==> src/rtl/result_capture_pkg.sv <==
// Shared types and default sizing for the result_capture block.
package result_capture_pkg;

  localparam int DEPTH_DEF = 8;
  localparam int NSAMP_DEF = 16;
  localparam int CNT_W_DEF = 8;

  typedef enum logic [1:0] {
    IDLE    = 2'd0,
    CAPTURE = 2'd1,
    DRAIN   = 2'd2,
    DONE    = 2'd3
  } state_e;

endpackage

==> src/rtl/result_capture_fifo.sv <==
// result_fifo: synchronous FIFO with wrap-bit pointers; the head is read combinationally.
module result_fifo #(
  parameter int DEPTH = 8,
  parameter int WIDTH = 2
) (
  input  logic                     clk,
  input  logic                     rst_n,
  input  logic                     push_i,
  input  logic                     pop_i,
  input  logic [WIDTH-1:0]         data_i,
  output logic                     full_o,
  output logic                     empty_o,
  output logic [WIDTH-1:0]         head_o,
  output logic [$clog2(DEPTH):0]   count_o
);

  localparam int AW = $clog2(DEPTH);

  logic [WIDTH-1:0] mem_q [DEPTH];
  logic [AW:0]      wr_q, wr_d;
  logic [AW:0]      rd_q, rd_d;
  logic             do_push, do_pop;

  assign full_o  = (wr_q[AW] != rd_q[AW]) && (wr_q[AW-1:0] == rd_q[AW-1:0]);
  assign empty_o = (wr_q == rd_q);
  assign head_o  = mem_q[rd_q[AW-1:0]];
  assign count_o = wr_q - rd_q;

  // A push into a full FIFO is only legal when the head leaves on the same edge.
  assign do_push = push_i && (!full_o || pop_i);
  assign do_pop  = pop_i && !empty_o;

  always_comb begin
    wr_d = wr_q;
    rd_d = rd_q;
    if (do_push) wr_d = wr_q + (AW + 1)'(1);
    if (do_pop)  rd_d = rd_q + (AW + 1)'(1);
  end

  always_ff @(posedge clk or negedge rst_n) begin
    if (!rst_n) begin
      wr_q <= '0;
      rd_q <= '0;
    end else begin
      wr_q <= wr_d;
      rd_q <= rd_d;
    end
  end

  always_ff @(posedge clk) begin
    if (do_push) mem_q[wr_q[AW-1:0]] <= data_i;
  end

endmodule

==> src/rtl/result_capture.sv <==
// result_capture: runs of NSAMP {f1,f2} samples are queued for a consumer while f2 statistics accumulate.
// Defining RESULT_CAPTURE_EDGE_EN adds the edge_count port and its f2 rising-edge counter.
module result_capture
  import result_capture_pkg::*;
#(
  parameter int DEPTH = DEPTH_DEF,
  parameter int NSAMP = NSAMP_DEF,
  parameter int CNT_W = CNT_W_DEF
) (
  input  logic             clk,
  input  logic             rst_n,
  input  logic             start,
  input  logic             in_valid,
  input  logic             f1,
  input  logic             f2,
  output logic             out_valid,
  input  logic             out_ready,
  output logic [1:0]       out_data,
  output logic             busy,
  output logic             done,
  output logic [CNT_W-1:0] f2_count,
  output logic             overflow
`ifdef RESULT_CAPTURE_EDGE_EN
  ,
  output logic [CNT_W-1:0] edge_count
`endif
);

  localparam int               AW        = $clog2(DEPTH);
  localparam logic [7:0]       LAST_SAMP = 8'(NSAMP - 1);
  localparam logic [CNT_W-1:0] CNT_MAX   = '1;

  state_e           state_q, state_d;
  logic [7:0]       samp_q, samp_d;
  logic [CNT_W-1:0] f2cnt_q, f2cnt_d;
  logic             ovf_q, ovf_d;
`ifdef RESULT_CAPTURE_EDGE_EN
  logic             prev_q, prev_d;
  logic [CNT_W-1:0] edge_q, edge_d;
`endif

  logic             sample, push, pop, full, empty;
  logic [1:0]       head;
  logic [AW:0]      count;

  assign pop    = out_valid && out_ready;
  assign sample = (state_q == CAPTURE) && in_valid;
  assign push   = sample && (!full || pop);

  result_fifo #(
    .DEPTH(DEPTH),
    .WIDTH(2)
  ) u_fifo (
    .clk    (clk),
    .rst_n  (rst_n),
    .push_i (push),
    .pop_i  (pop),
    .data_i ({f1, f2}),
    .full_o (full),
    .empty_o(empty),
    .head_o (head),
    .count_o(count)
  );

  always_comb begin
    state_d = state_q;
    samp_d  = samp_q;
    f2cnt_d = f2cnt_q;
    ovf_d   = ovf_q;
`ifdef RESULT_CAPTURE_EDGE_EN
    prev_d  = prev_q;
    edge_d  = edge_q;
`endif
    unique case (state_q)
      IDLE: begin
        if (start) begin
          state_d = CAPTURE;
          samp_d  = '0;
          f2cnt_d = '0;
          ovf_d   = 1'b0;
`ifdef RESULT_CAPTURE_EDGE_EN
          prev_d  = 1'b0;
          edge_d  = '0;
`endif
        end
      end
      CAPTURE: begin
        if (sample) begin
          samp_d = samp_q + 8'd1;
          if (f2 && f2cnt_q != CNT_MAX) f2cnt_d = f2cnt_q + CNT_W'(1);
          if (!push) ovf_d = 1'b1;
`ifdef RESULT_CAPTURE_EDGE_EN
          prev_d = f2;
          if (f2 && !prev_q && edge_q != CNT_MAX) edge_d = edge_q + CNT_W'(1);
`endif
          if (samp_q == LAST_SAMP) state_d = DRAIN;
        end
      end
      // A pop that takes the last entry counts as empty on this edge.
      DRAIN: begin
        if (empty || (pop && count == (AW + 1)'(1))) state_d = DONE;
      end
      DONE: state_d = IDLE;
      default: state_d = IDLE;
    endcase
  end

  always_ff @(posedge clk or negedge rst_n) begin
    if (!rst_n) begin
      state_q <= IDLE;
      samp_q  <= '0;
      f2cnt_q <= '0;
      ovf_q   <= 1'b0;
`ifdef RESULT_CAPTURE_EDGE_EN
      prev_q  <= 1'b0;
      edge_q  <= '0;
`endif
    end else begin
      state_q <= state_d;
      samp_q  <= samp_d;
      f2cnt_q <= f2cnt_d;
      ovf_q   <= ovf_d;
`ifdef RESULT_CAPTURE_EDGE_EN
      prev_q  <= prev_d;
      edge_q  <= edge_d;
`endif
    end
  end

  assign out_valid = !empty;
  assign out_data  = out_valid ? head : 2'b00;
  assign busy      = (state_q == CAPTURE) || (state_q == DRAIN);
  assign done      = (state_q == DONE);
  assign f2_count  = f2cnt_q;
  assign overflow  = ovf_q;
`ifdef RESULT_CAPTURE_EDGE_EN
  assign edge_count = edge_q;
`endif

endmodule

==> config.mk <==
export PLATFORM = ihp-sg13g2
export DESIGN_NAME = result_capture
export DESIGN_NICKNAME = d
export VERILOG_FILES = /design/src/rtl/result_capture_pkg.sv /design/src/rtl/result_capture_fifo.sv /design/src/rtl/result_capture.sv
export SDC_FILE = /design/constraint.sdc
export NUM_CORES = 1
export LEC_CHECK = 0
export BUFFER_PORTS_ARGS = -buffer_cell sg13g2_buf_2
export CORE_ASPECT_RATIO = 0.7
export CORE_MARGIN = 20
export CORE_UTILIZATION = 60
export CTS_CLUSTER_SIZE = 7
export DETAILED_ROUTE_END_ITERATION = 8
export PLACE_DENSITY = 0.82
export REMOVE_ABC_BUFFERS = 1
export SYNTH_ARGS = -nofsm -noshare
export SYNTH_HDL_FRONTEND = slang
export SYNTH_SLANG_ARGS = --single-unit
export TNS_END_PERCENT = 1
==> constraint.sdc <==
create_clock -name clk -period 2.53 [get_ports clk]
set_clock_uncertainty 0.1 [all_clocks]
set_input_delay 0.3795 -clock clk [delete_from_list [all_inputs] [get_ports clk]]
set_output_delay 0.3795 -clock clk [all_outputs]
set_load 0.02 [all_outputs]
* Yosys cells after proc, flatten, opt, wreduce, memory -nomap -nowiden
Memory sizes are Yosys's and may differ from the RTL's.
Cells that the tools add are included.
** Storage, ports and cells
- Register bits :: 27
- Memory bits (writable) :: 16
- Input port bits :: 7
- Output and inout port bits :: 14
- Logic and storage cells :: 64
- Memories :: 1
** Operators by class
- Add/subtract/negate cells :: 5
- Equality and inequality tests :: 15
- Mux-type cells :: 18
- Reduce and logical (&&, ||, !) cells :: 19
** Memory list
- u_fifo.mem_q :: words 8, width 2, rd ports 1, clocked after Yosys merged registers in 0, write ports 1, line result_capture_fifo.sv:19 : logic [WIDTH-1:0] mem_q [DEPTH];
** Operators by type and width (count)
- 8-bit two-way mux :: 4
- 8-bit case mux with 2 select lines :: 2
- 8-bit by 1-bit adder with 8-bit output, second input constant :: 2
- 4-bit AND reduction :: 3
- 2-bit two-way mux :: 5
- 4-bit by 1-bit adder with 4-bit output, second input constant :: 2
- 8-bit by 4-bit equality test with 1-bit output, second input constant :: 1
- 1-bit logical AND :: 8
- 2-bit inequality test, second input constant :: 4
- 8-bit inequality test, second input constant :: 1
- 2-bit case mux with 4 select lines :: 1
- 1-bit two-way mux :: 5
- 2-bit equality test, second input constant :: 2
- 4-bit by 1-bit equality test with 1-bit output, second input constant :: 1
- 4-bit equality test :: 1
- 2-bit by 1-bit inequality test with 1-bit output, second input constant :: 2
- 4-bit subtractor :: 1
- 3-bit equality test :: 1
- 1-bit logical OR :: 3
- 3-bit AND reduction :: 1
- 2-bit by 1-bit equality test with 1-bit output, second input constant :: 1
- 1-bit logical NOT :: 2
- 2-bit logical NOT :: 1
- 1-bit case mux with 2 select lines :: 1
- other kinds (2) :: 2

* Longest topological paths before layout
Gate-level depths: netlist of the first run.
- Depth in word-level cells :: 8
- Gate-level depth with buffers :: 7
- Depth with buffers taken out :: 5

* Hierarchy
From an unflattened synthesis of the first run, not the netlist that was laid out.
** Second synthesis, totals
- Cell total of the unflattened synthesis :: 242
- Area total of the unflattened synthesis :: 4461.5 sq um
** Modules (own cells, without submodules)
- result_fifo :: instances 1, cells an instance 113, area an instance 2434.9 sq um, seq. area each 1175.7 sq um
- result_capture :: instances 1, cells an instance 129, area an instance 2026.6 sq um, seq. area each 930.8 sq um

* Least setup slack after synthesis of the first run
No wires, ideal clock.
- Path type :: input to register
- From :: input start
- To :: register f2cnt_q[5], in the netlist f2_count[5]
- Library setup time :: 0.127 ns
- Data arrival time :: 1.012 ns
- Data required time :: 2.303 ns
- Path slack :: 1.290 ns
- Stages on the path :: 6
- Buffers on the path :: 1
- Path through :: mux2_1 nor2b_2 nand4_1 buf_2 or3_1 o21ai_1
** Between the ends
- Cells in the longest elaborated chain, start to end :: 2
** Ends and longest elaborated chain
- start: declaration :: line result_capture.sv:12 : input logic start,
- 2-bit inequality test (no line)
- 4-bit AND reduction (no line)
- end signal: assignment :: line result_capture.sv:121 : f2cnt_q <= f2cnt_d;
- end: declaration :: line result_capture.sv:35 : logic [CNT_W-1:0] f2cnt_q, f2cnt_d;
No other way between the ends.
A chain may end at the register's enable or synchronous reset.

* Final worst setup path of the first run
- From :: register state_q[0]
- To :: memory u_fifo.mem_q[7][0]
** Between the ends
- Cells in the longest elaborated chain, start to end :: 6
** Ends and longest elaborated chain
- start: declaration :: line result_capture.sv:33 : state_e state_q, state_d;
- start signal: assignment :: line result_capture.sv:119 : state_q <= state_d;
- 2-bit by 1-bit equality test with 1-bit output :: line result_capture.sv:47 : assign sample = (state_q == CAPTURE) && in_valid;
- 1-bit logical AND :: line result_capture.sv:47
- 1-bit logical AND :: line result_capture.sv:48 : assign push = sample && (!full || pop);
- 1-bit logical AND :: line result_capture_fifo.sv:30 : assign do_push = push_i && (!full_o || pop_i);
- 1-bit two-way mux :: line result_capture_fifo.sv:51 : if (do_push) mem_q[wr_q[AW-1:0]] <= data_i;
- 1-bit two-way mux (implied by the code) :: line result_capture_fifo.sv:51
- end: declaration :: line result_capture_fifo.sv:19
No other way between the ends.

==> results.cfg, run 1 <==
[placement]
hpwl_um = 5480
dpl_cell_area_sq_um = 4540
place_ws_ns = 0.762
place_congestion = 0.489
dp.cells = 274
io_buffers = 20

[sta]
period_needed_ns = 1.81
worst_slew_pin_slew_ns = 0.392
fanout_violations = 0
hold_viol = 0
hold-worst-slack_ns = 0.218
setup_slack_ns = 0.723
fin_tns_setup_ns = 0
timing.final.crit_share_pct = 71.4
setup_violations = 0
maxSlewViolCount = 0
fmax_mhz = 553
rsz0062_at_grt = false
max_slew_margin_pct = 84.4

[die]
dieArea_sq_um = 15600
rows = 17
core_sq_um = 6480
die_w_um = 141
nWellTaps = 0
start_util_pct = 66.1
io_pins = 21
dieHeight_um = 111

[power_and_ir_drop]
vdd_drop_max_mv = 4.76
p_total_mw = 2.70
p_leak_nw = 136
powerDensity_nw_per_um2 = 575

[routing]
vias = 1806
wl_per_cell_um = 25.2
viasPerCell = 6.27
drtIter0Drc = 63
routed_wl_um = 7270
firstDrtPassIters = 4
drtAntennaViolNets = 0
drc = 0

[clocking]
h-tree-depth = 3
cts_sinks = 43
numCtsBuffers = 9
clk_path_buf_depth = 2
cts_tree = done
postCtsResizedCells = 0
cts.clk_slew.worst_paths_ns = 0.05
cts_hold_buf = 0
cts-root-buf = buf_4
cts_setup_buffers = 0
clkLatencyLatePin_ns = 0.23

[worst_setup_path]
worstPathCellList = buf_1, nor2b_2, nand2_2, a21oi_2, buf_1, nand3_1, mux2_1
cpLargestDelayFamily = simple AND/OR/NAND/NOR gates
cp_slowest_cell = dfrbpq_1
cp_max_fo = 8
crit_top_cell = buf_1
crit_type = flop to flop
cp.arrival_ns = 1.82
cp_num_buf_inv = 2
cp_slowest_stage_delay_ns = 0.26
cp_data_required_time_ns = 2.54
critPathCaptureType = flop
rrSetupSlack_ns = 0.72
startpoint_type = flop

[synthesis]
yosys.area_share.simple_pct = 19.2
synth_xor_area_share_pct = 4.41
syn_avg_cell_area_sq_um = 18.1
ys_ff_latch = 43
syn-cell-area_sq_um = 4280
synthMuxAreaShare_pct = 12.5
synth_cell_types = 33
synth-warning-count = 1
yosysSeqAreaShare_pct = 49.2
synth_compound_area_share_pct = 9.70
syn_inst = 237
synth_comb_area_leader = simple AND/OR/NAND/NOR gates

[final_layout]
final_common_cell = dfrbpq_1
stdcell_count = 288
most-common-layout-cells = dfrbpq_1, nand2_1, mux2_1, o21ai_1, buf_2
area_delta_synth_final_pct = 9.57
layout-drive-gt1-share_pct = 11.5
fin_area_sq_um = 4690
nNetsFinal = 292
antennaDiodeCount = 0
finish.utilization_pct = 72.5

[status]
status = completed

[flow_run]
cap_viol_max_count = 0

[global_routing]
grt_pass1_wl_um = 11800
antenna_found_initial = 0
grt_usage_pct = 6.73
grt_max_degree = 9
first_global_vias = 1916
grt_overflow = 0

[min_path]
holdCritPathClass = flop to flop
==> worst register-to-register path, stage delays in order (launching register included) <==
cell and delay, ns:
dfrbpq_1 0.26, buf_1 0.20, nor2b_2 0.25, nand2_2 0.12
a21oi_2 0.14, buf_1 0.20, nand3_1 0.25, mux2_1 0.19
==> cell usage after synthesis <==
master	number	area share, %
a21o_1	6	1.8
a21oi_1	8	1.7
a21oi_2	1	0.34
a221oi_1	2	0.68
a22oi_1	3	0.76
and2_1	6	1.3
and3_1	3	0.89
and4_1	3	1.0
buf_1	4	0.68
buf_2	3	0.64
buf_4	2	0.68
buf_8	2	1.1
dfrbpq_1	43	49
inv_1	14	1.8
mux2_1	21	8.9
mux4_1	4	3.6
nand2_1	22	3.7
nand2_2	1	0.25
nand2b_1	8	1.7
nand3_1	14	3.0
nand3b_1	4	1.2
nand4_1	4	1.0
nor2_1	7	1.2
nor2b_1	5	1.1
nor2b_2	2	0.59
nor3_1	4	0.85
nor4_1	2	0.51
o21ai_1	21	4.4
or2_1	2	0.42
or3_1	2	0.59
tiehi	1	0.17
xnor2_1	10	3.4
xor2_1	3	1.0
==> registers in the layout, summed over array words and instances (netlist names) <==
register and flops:
overflow 1, f2_count 8, state_q 2, samp_q 8
u_fifo.mem_q 16, u_fifo.rd_q 4, u_fifo.wr_q 4
==> power by group <==
group,switching [mW],total (mW),internal [mW]
clock,0.159,0.296,0.137
combinational,0.436,0.900,0.464
sequential,0.185,1.50,1.32
==> area by class of cell <==
class | instances | area (sq um)
multi-input cells | 168 | 1960
flip-flops and latches | 43 | 2110
clock buffers | 9 | 131
clock inverters | 5 | 27.2
tie cells | 16 | 116
repair buffers | 33 | 276
fillers | 303 | 1780
inverters | 14 | 76.2
==> metal layers <==
| layer | GRT usage, % | wire length (um) | up-vias |
|---|---|---|---|
| Metal1 | - | - | 947 |
| Metal2 | 14.9 | 3320 | 819 |
| Metal3 | 12.2 | 3700 | 40 |
| Metal4 | 0.0598 | 251 | 0 |
| Metal5 | 0 | 0 | - |
==> worst paths after layout <==
| check | cells past startpoint | endpoint | from |
|---|---|---|---|
| worst max-delay path | 7 | u_fifo.mem_q[7][0] | state_q[0] |
| worst min-delay path | 2 | f2_count[7] | f2_count[7] |
| worst max register to register | 7 | u_fifo.mem_q[7][0] | state_q[0] |
| worst min register to register | 2 | f2_count[7] | f2_count[7] |
| max in group asynchronous | 3 | u_fifo.wr_q[3] | rst_n |
| min in group asynchronous | 1 | state_q[0] | rst_n |
==> cell families after synthesis <==
| kind of cell | after synthesis |
|---|---|
| DFF | 43 |
| and+or+nand+nor | 89 |
| xor gates and xnor gates | 13 |
| other | 1 |
| AOI/OAI and AO/OA | 41 |
| muxes | 25 |
| buffers and inverters | 25 |
Note: power is estimated with default switching activity, not from simulation.
==> inputs of run 2 (changes only) <==
--- a/config.mk
+++ b/config.mk
@@ -8,10 +8,10 @@
 export BUFFER_PORTS_ARGS = -buffer_cell sg13g2_buf_2
 export CORE_ASPECT_RATIO = 0.7
 export CORE_MARGIN = 20
-export CORE_UTILIZATION = 60
+export CORE_UTILIZATION = 59
 export CTS_CLUSTER_SIZE = 7
 export DETAILED_ROUTE_END_ITERATION = 8
-export PLACE_DENSITY = 0.82
+export PLACE_DENSITY = 0.81
 export REMOVE_ABC_BUFFERS = 1
 export SYNTH_ARGS = -nofsm -noshare
 export SYNTH_HDL_FRONTEND = slang
==> constraint.sdc (replaced) <==
create_clock -name clk -period 1.88 [get_ports clk]
set_clock_uncertainty 0.1 [all_clocks]
set_input_delay 0.282 -clock clk [delete_from_list [all_inputs] [get_ports clk]]
set_output_delay 0.282 -clock clk [all_outputs]
set_load 0.02 [all_outputs]
==> run 2 against run 1 <==
Against the previous run:
- flip-flop and latch count stayed put
- non-clock buffer count is 1 higher
- combinational power is 38% higher
- wire length is 2.8% higher
- critical endpoint is now out_data[1]
==> results.cfg, run 2 (synthesized netlist as in run 1, its figures left out) <==
[status]
status = completed

[routing]
vias = 1856
drtIter0Drc = 82
viasPerCell = 6.42
drtAntennaViolNets = 0
dr_wl_metal4_um = 292
wl_per_cell_um = 25.9
drt-metal2-wl_um = 3690
firstDrtPassIters = 4
drc = 0
routed_wl_um = 7470
wl_metal3_um = 3480

[worst_setup_path]
rrSetupSlack_ns = 0.36
reg2reg_depth = 6
cp_max_fo = 8
cp.arrival_ns = 1.40
startpoint_type = flop
rr_endpoint = u_fifo.mem_q[3][1]
cpLargestDelayFamily = buffers and inverters
worstPathCellList = buf_1, buf_1, mux4_1, nand2_1, a21oi_1, buf_2
cp_slowest_stage_delay_ns = 0.30
timing.rr.start = state_q[1]
critPathCaptureType = output pin
crit_type = flop to output pin
cp_slowest_cell = mux4_1
crit_top_cell = buf_1
cp_num_buf_inv = 3
cp_data_required_time_ns = 1.50

[final_layout]
nNetsFinal = 293
final_common_cell = dfrbpq_1
area_delta_synth_final_pct = 9.74
fin_area_sq_um = 4700
fillers = 339
most-common-layout-cells = dfrbpq_1, nand2_1, mux2_1, o21ai_1, buf_2
largest_register_ffs = 16
finish.utilization_pct = 68.2
layout-drive-gt1-share_pct = 11.4
antennaDiodeCount = 0

[clocking]
cts_sinks = 43
numCtsBuffers = 9
cts.clk_slew.worst_paths_ns = 0.05
clkLatencyLatePin_ns = 0.24
h-tree-depth = 3
cts_hold_buf = 0
cts_setup_buffers = 0
postCtsResizedCells = 0
cts_tree = done
cts-root-buf = buf_4
clk_path_buf_depth = 2

[die]
start_util_pct = 62.2
io_pins = 21
nWellTaps = 0
dieHeight_um = 111
rows = 18
core_sq_um = 6890
dieArea_sq_um = 15800
die_w_um = 142

[flow_run]
cap_viol_max_count = 0

[power_and_ir_drop]
powerDensity_nw_per_um2 = 779
vdd_drop_max_mv = 5.68
p_leak_nw = 161

[global_routing]
antenna_found_initial = 0
grt_overflow = 0
first_global_vias = 1904
grt_usage_pct = 6.85
grt_max_degree = 9
grt_pass1_wl_um = 12000

[sta]
fin_tns_setup_ns = 0
hold-worst-slack_ns = 0.174
maxSlewViolCount = 0
timing.final.crit_share_pct = 94.8
setup_violations = 0
max_slew_margin_pct = 91.4
fanout_violations = 0
hold_viol = 0
fmax_mhz = 561
worst_slew_pin_slew_ns = 0.216
rsz0062_at_grt = false
period_needed_ns = 1.78

[min_path]
holdCritPathClass = input pin to flop
hold_path_startpoint = in_valid
min_to = state_q[1]
hold_path_depth = 3

[placement]
dpl_cell_area_sq_um = 4540
hpwl_um = 5730
io_buffers = 20
place_congestion = 0.491
==> run 2: final cells by class <==
type,instances,area (sq um),share of cell area (%)
clock buffer,9,131,2.78
sequential,43,2110,44.8
clock inverter,5,27.2,0.579
timing repair buffer,34,283,6.02
tie,16,116,2.47
multi-input combinational,168,1960,41.7
inverter,14,76.2,1.62
==> run 2: metrics by stage <==
step                      std cells  setup slack (ns)  power (mW)
after floorplan                 241             0.527        2.87
after global placement          275             0.404        3.20
after detailed placement        275             0.367        3.26
after CTS                       289             0.107        3.66
after global routing            289            0.0268        3.85
final                           289            0.0983        3.66
==> run 2: how the worst max path moves through the flow <==
stage / startpoint / to / slack (ns) / cells after the start
2_1_floorplan: state_q[0] / u_fifo.mem_q[7][0] / 0.53 / 5
3_3_place_gp: u_fifo.rd_q[0] / out_data[0] / 0.40 / 6
3_5_place_dp: u_fifo.rd_q[0] / out_data[0] / 0.37 / 6
4_1_cts: u_fifo.rd_q[0] / out_data[0] / 0.11 / 6
5_1_grt: u_fifo.rd_q[0] / out_data[0] / 0.03 / 6
6_report: u_fifo.rd_q[0] / out_data[1] / 0.1 / 6
==> run 2: power breakdown <==
| part | internal (mW) | switching [mW] | total [mW] |
|---|---|---|---|
| Clock | 0.184 | 0.219 | 0.403 |
| Sequential | 1.77 | 0.246 | 2.02 |
| Combinational | 0.625 | 0.616 | 1.24 |
==> run 2: tightest hold or removal path: cells and delay by family <==
kind | cells | cell delay (ns)
AO/OA/AOI/OAI | 1 | 0.06
buffers and inverters | 1 | 0.08
AND/OR/NAND/NOR | 1 | 0.06
==> run 2: per-layer routing <==
layer | vias up | track usage (%) | share of wire (%)
Metal1 | 950 | - | -
Metal2 | 834 | 16.7 | 49
Metal3 | 68 | 11.2 | 47
Metal4 | 4 | 0.119 | 3.9
Metal5 | - | 0 | 0.17
==> inputs of run 3 (changes only) <==
--- a/config.mk
+++ b/config.mk
@@ -8,10 +8,10 @@
 export BUFFER_PORTS_ARGS = -buffer_cell sg13g2_buf_2
 export CORE_ASPECT_RATIO = 0.7
 export CORE_MARGIN = 20
-export CORE_UTILIZATION = 59
+export CORE_UTILIZATION = 60
 export CTS_CLUSTER_SIZE = 7
 export DETAILED_ROUTE_END_ITERATION = 8
-export PLACE_DENSITY = 0.81
+export PLACE_DENSITY = 0.82
 export REMOVE_ABC_BUFFERS = 1
 export SYNTH_ARGS = -nofsm -noshare
 export SYNTH_HDL_FRONTEND = slang
==> constraint.sdc (replaced) <==
create_clock -name clk -period 2.2 [get_ports clk]
set_clock_uncertainty 0.1 [all_clocks]
set_input_delay 0.33 -clock clk [delete_from_list [all_inputs] [get_ports clk]]
set_output_delay 0.33 -clock clk [all_outputs]
set_load 0.02 [all_outputs]
==> run 3 against run 2 <==
Against the previous run:
- flip-flop and latch count stayed put
- sequential power is 14% lower
- die area is 1.1% lower
- first-iteration DRC count is 3.7% lower
- combinational power is 19% lower
- register-to-register slack better by 0.06 ns
- utilization is 4.2 points higher
- critical path type is now flop to flop
==> results.cfg, run 3 (synthesized netlist as in run 1, its figures left out) <==
[worst_setup_path]
critPathCaptureType = flop
cp.arrival_ns = 1.80
startpoint_type = flop
cp_max_fo = 8
cp_data_required_time_ns = 2.22
crit_type = flop to flop

[clocking]
cts_hold_buf = 0
h-tree-depth = 3
clk_path_buf_depth = 2
clkLatencyLatePin_ns = 0.24
cts_setup_buffers = 0
cts_sinks = 43
postCtsResizedCells = 0
numCtsBuffers = 9
cts.clk_slew.worst_paths_ns = 0.05
cts-root-buf = buf_4
cts_tree = done

[final_layout]
finish.utilization_pct = 72.5
fillers = 286
most-common-layout-cells = dfrbpq_1, nand2_1, mux2_1, o21ai_1, buf_2
antennaDiodeCount = 0
area_delta_synth_final_pct = 9.57
nNetsFinal = 292
regArea_sq_um = 2110
multi_input_area_sq_um = 1960
final_common_cell = dfrbpq_1
largest_register_ffs = 16
layout-drive-gt1-share_pct = 11.5
stdcell_count = 288

[sta]
setup_violations = 0
period_needed_ns = 1.78
rsz0062_at_grt = false
maxSlewViolCount = 0
hold_viol = 0
worst_slew_pin_slew_ns = 0.412
fin_tns_setup_ns = 0
max_slew_margin_pct = 83.6
timing.final.crit_share_pct = 81.1
setup_slack_ns = 0.415
fmax_mhz = 560
fanout_violations = 0

[flow_run]
cap_viol_max_count = 0

[global_routing]
antenna_found_initial = 0
grt_max_degree = 9
grt_pass1_wl_um = 11500
grt_overflow = 0
grt_usage_pct = 6.55
first_global_vias = 1894

[die]
nWellTaps = 0
core_sq_um = 6480
dieArea_sq_um = 15600
io_pins = 21
dieHeight_um = 111
die_w_um = 141
start_util_pct = 66.1
rows = 17

[power_and_ir_drop]
vdd_drop_max_mv = 4.72
p_leak_nw = 141
p_total_mw = 3.09
powerDensity_nw_per_um2 = 658

[min_path]
holdCritPathClass = input pin to async pin

[placement]
io_buffers = 20
hpwl_um = 5290
dp.cells = 274
place_ws_ns = 0.464
place_congestion = 0.484

[routing]
firstDrtPassIters = 4
viasPerCell = 6.20
drc = 0
wl_per_cell_um = 24.4
drtIter0Drc = 79
drtAntennaViolNets = 0
routed_wl_um = 7020
vias = 1787

[status]
status = completed
==> run 3: final timing paths <==
path	from	to	slack, ns	cells after the start
worst max-delay path	state_q[0]	u_fifo.mem_q[7][0]	0.42	7
worst min-delay path	rst_n	samp_q[5]	0.20	1
worst max register to register	state_q[0]	u_fifo.mem_q[7][0]	0.42	7
worst min register to register	overflow	overflow	0.21	2
max in group asynchronous	rst_n	f2_count[3]	1.32	3
min in group clk	overflow	overflow	0.21	2
==> run 3: metrics by stage <==
step | instance area (sq um) | hold slack, ns
6_report | 4690 | 0.202
4_1_cts | 4690 | 0.195
2_1_floorplan | 4260 | 0.186
3_3_place_gp | 4540 | 0.179
3_5_place_dp | 4540 | 0.199
5_1_grt | 4690 | 0.190
==> run 3: where the power goes <==
group	switching, mW	internal [mW]
clock	0.180	0.157
combinational	0.479	0.531
sequential	0.224	1.52
total	0.883	2.20
==> run 3: metal layers <==
| layer | up-vias | global-route usage [%] | wire length [um] |
|---|---|---|---|
| Metal2 | 805 | 14.6 | 3430 |
| Metal1 | 949 | - | - |
| Metal5 | - | 0 | 0 |
| Metal3 | 33 | 11.8 | 3490 |
| Metal4 | 0 | 0 | 105 |
==> run 3: cell type report <==
type,instances,share of cell area [%]
clock buffer,9,2.78
clock inverter,5,0.580
inverter,14,1.62
multi-input combinational,168,41.8
sequential,43,44.9
tie,16,2.47
timing repair buffer,33,5.88
==> run 3: critical path, cell delays in order (launching register included) <==
cell and delay (ns):
dfrbpq_1 0.19, buf_1 0.18, nor2b_2 0.28, nand2_2 0.13, a21oi_2 0.16, buf_1 0.19, nand3_1 0.25, mux2_1 0.19
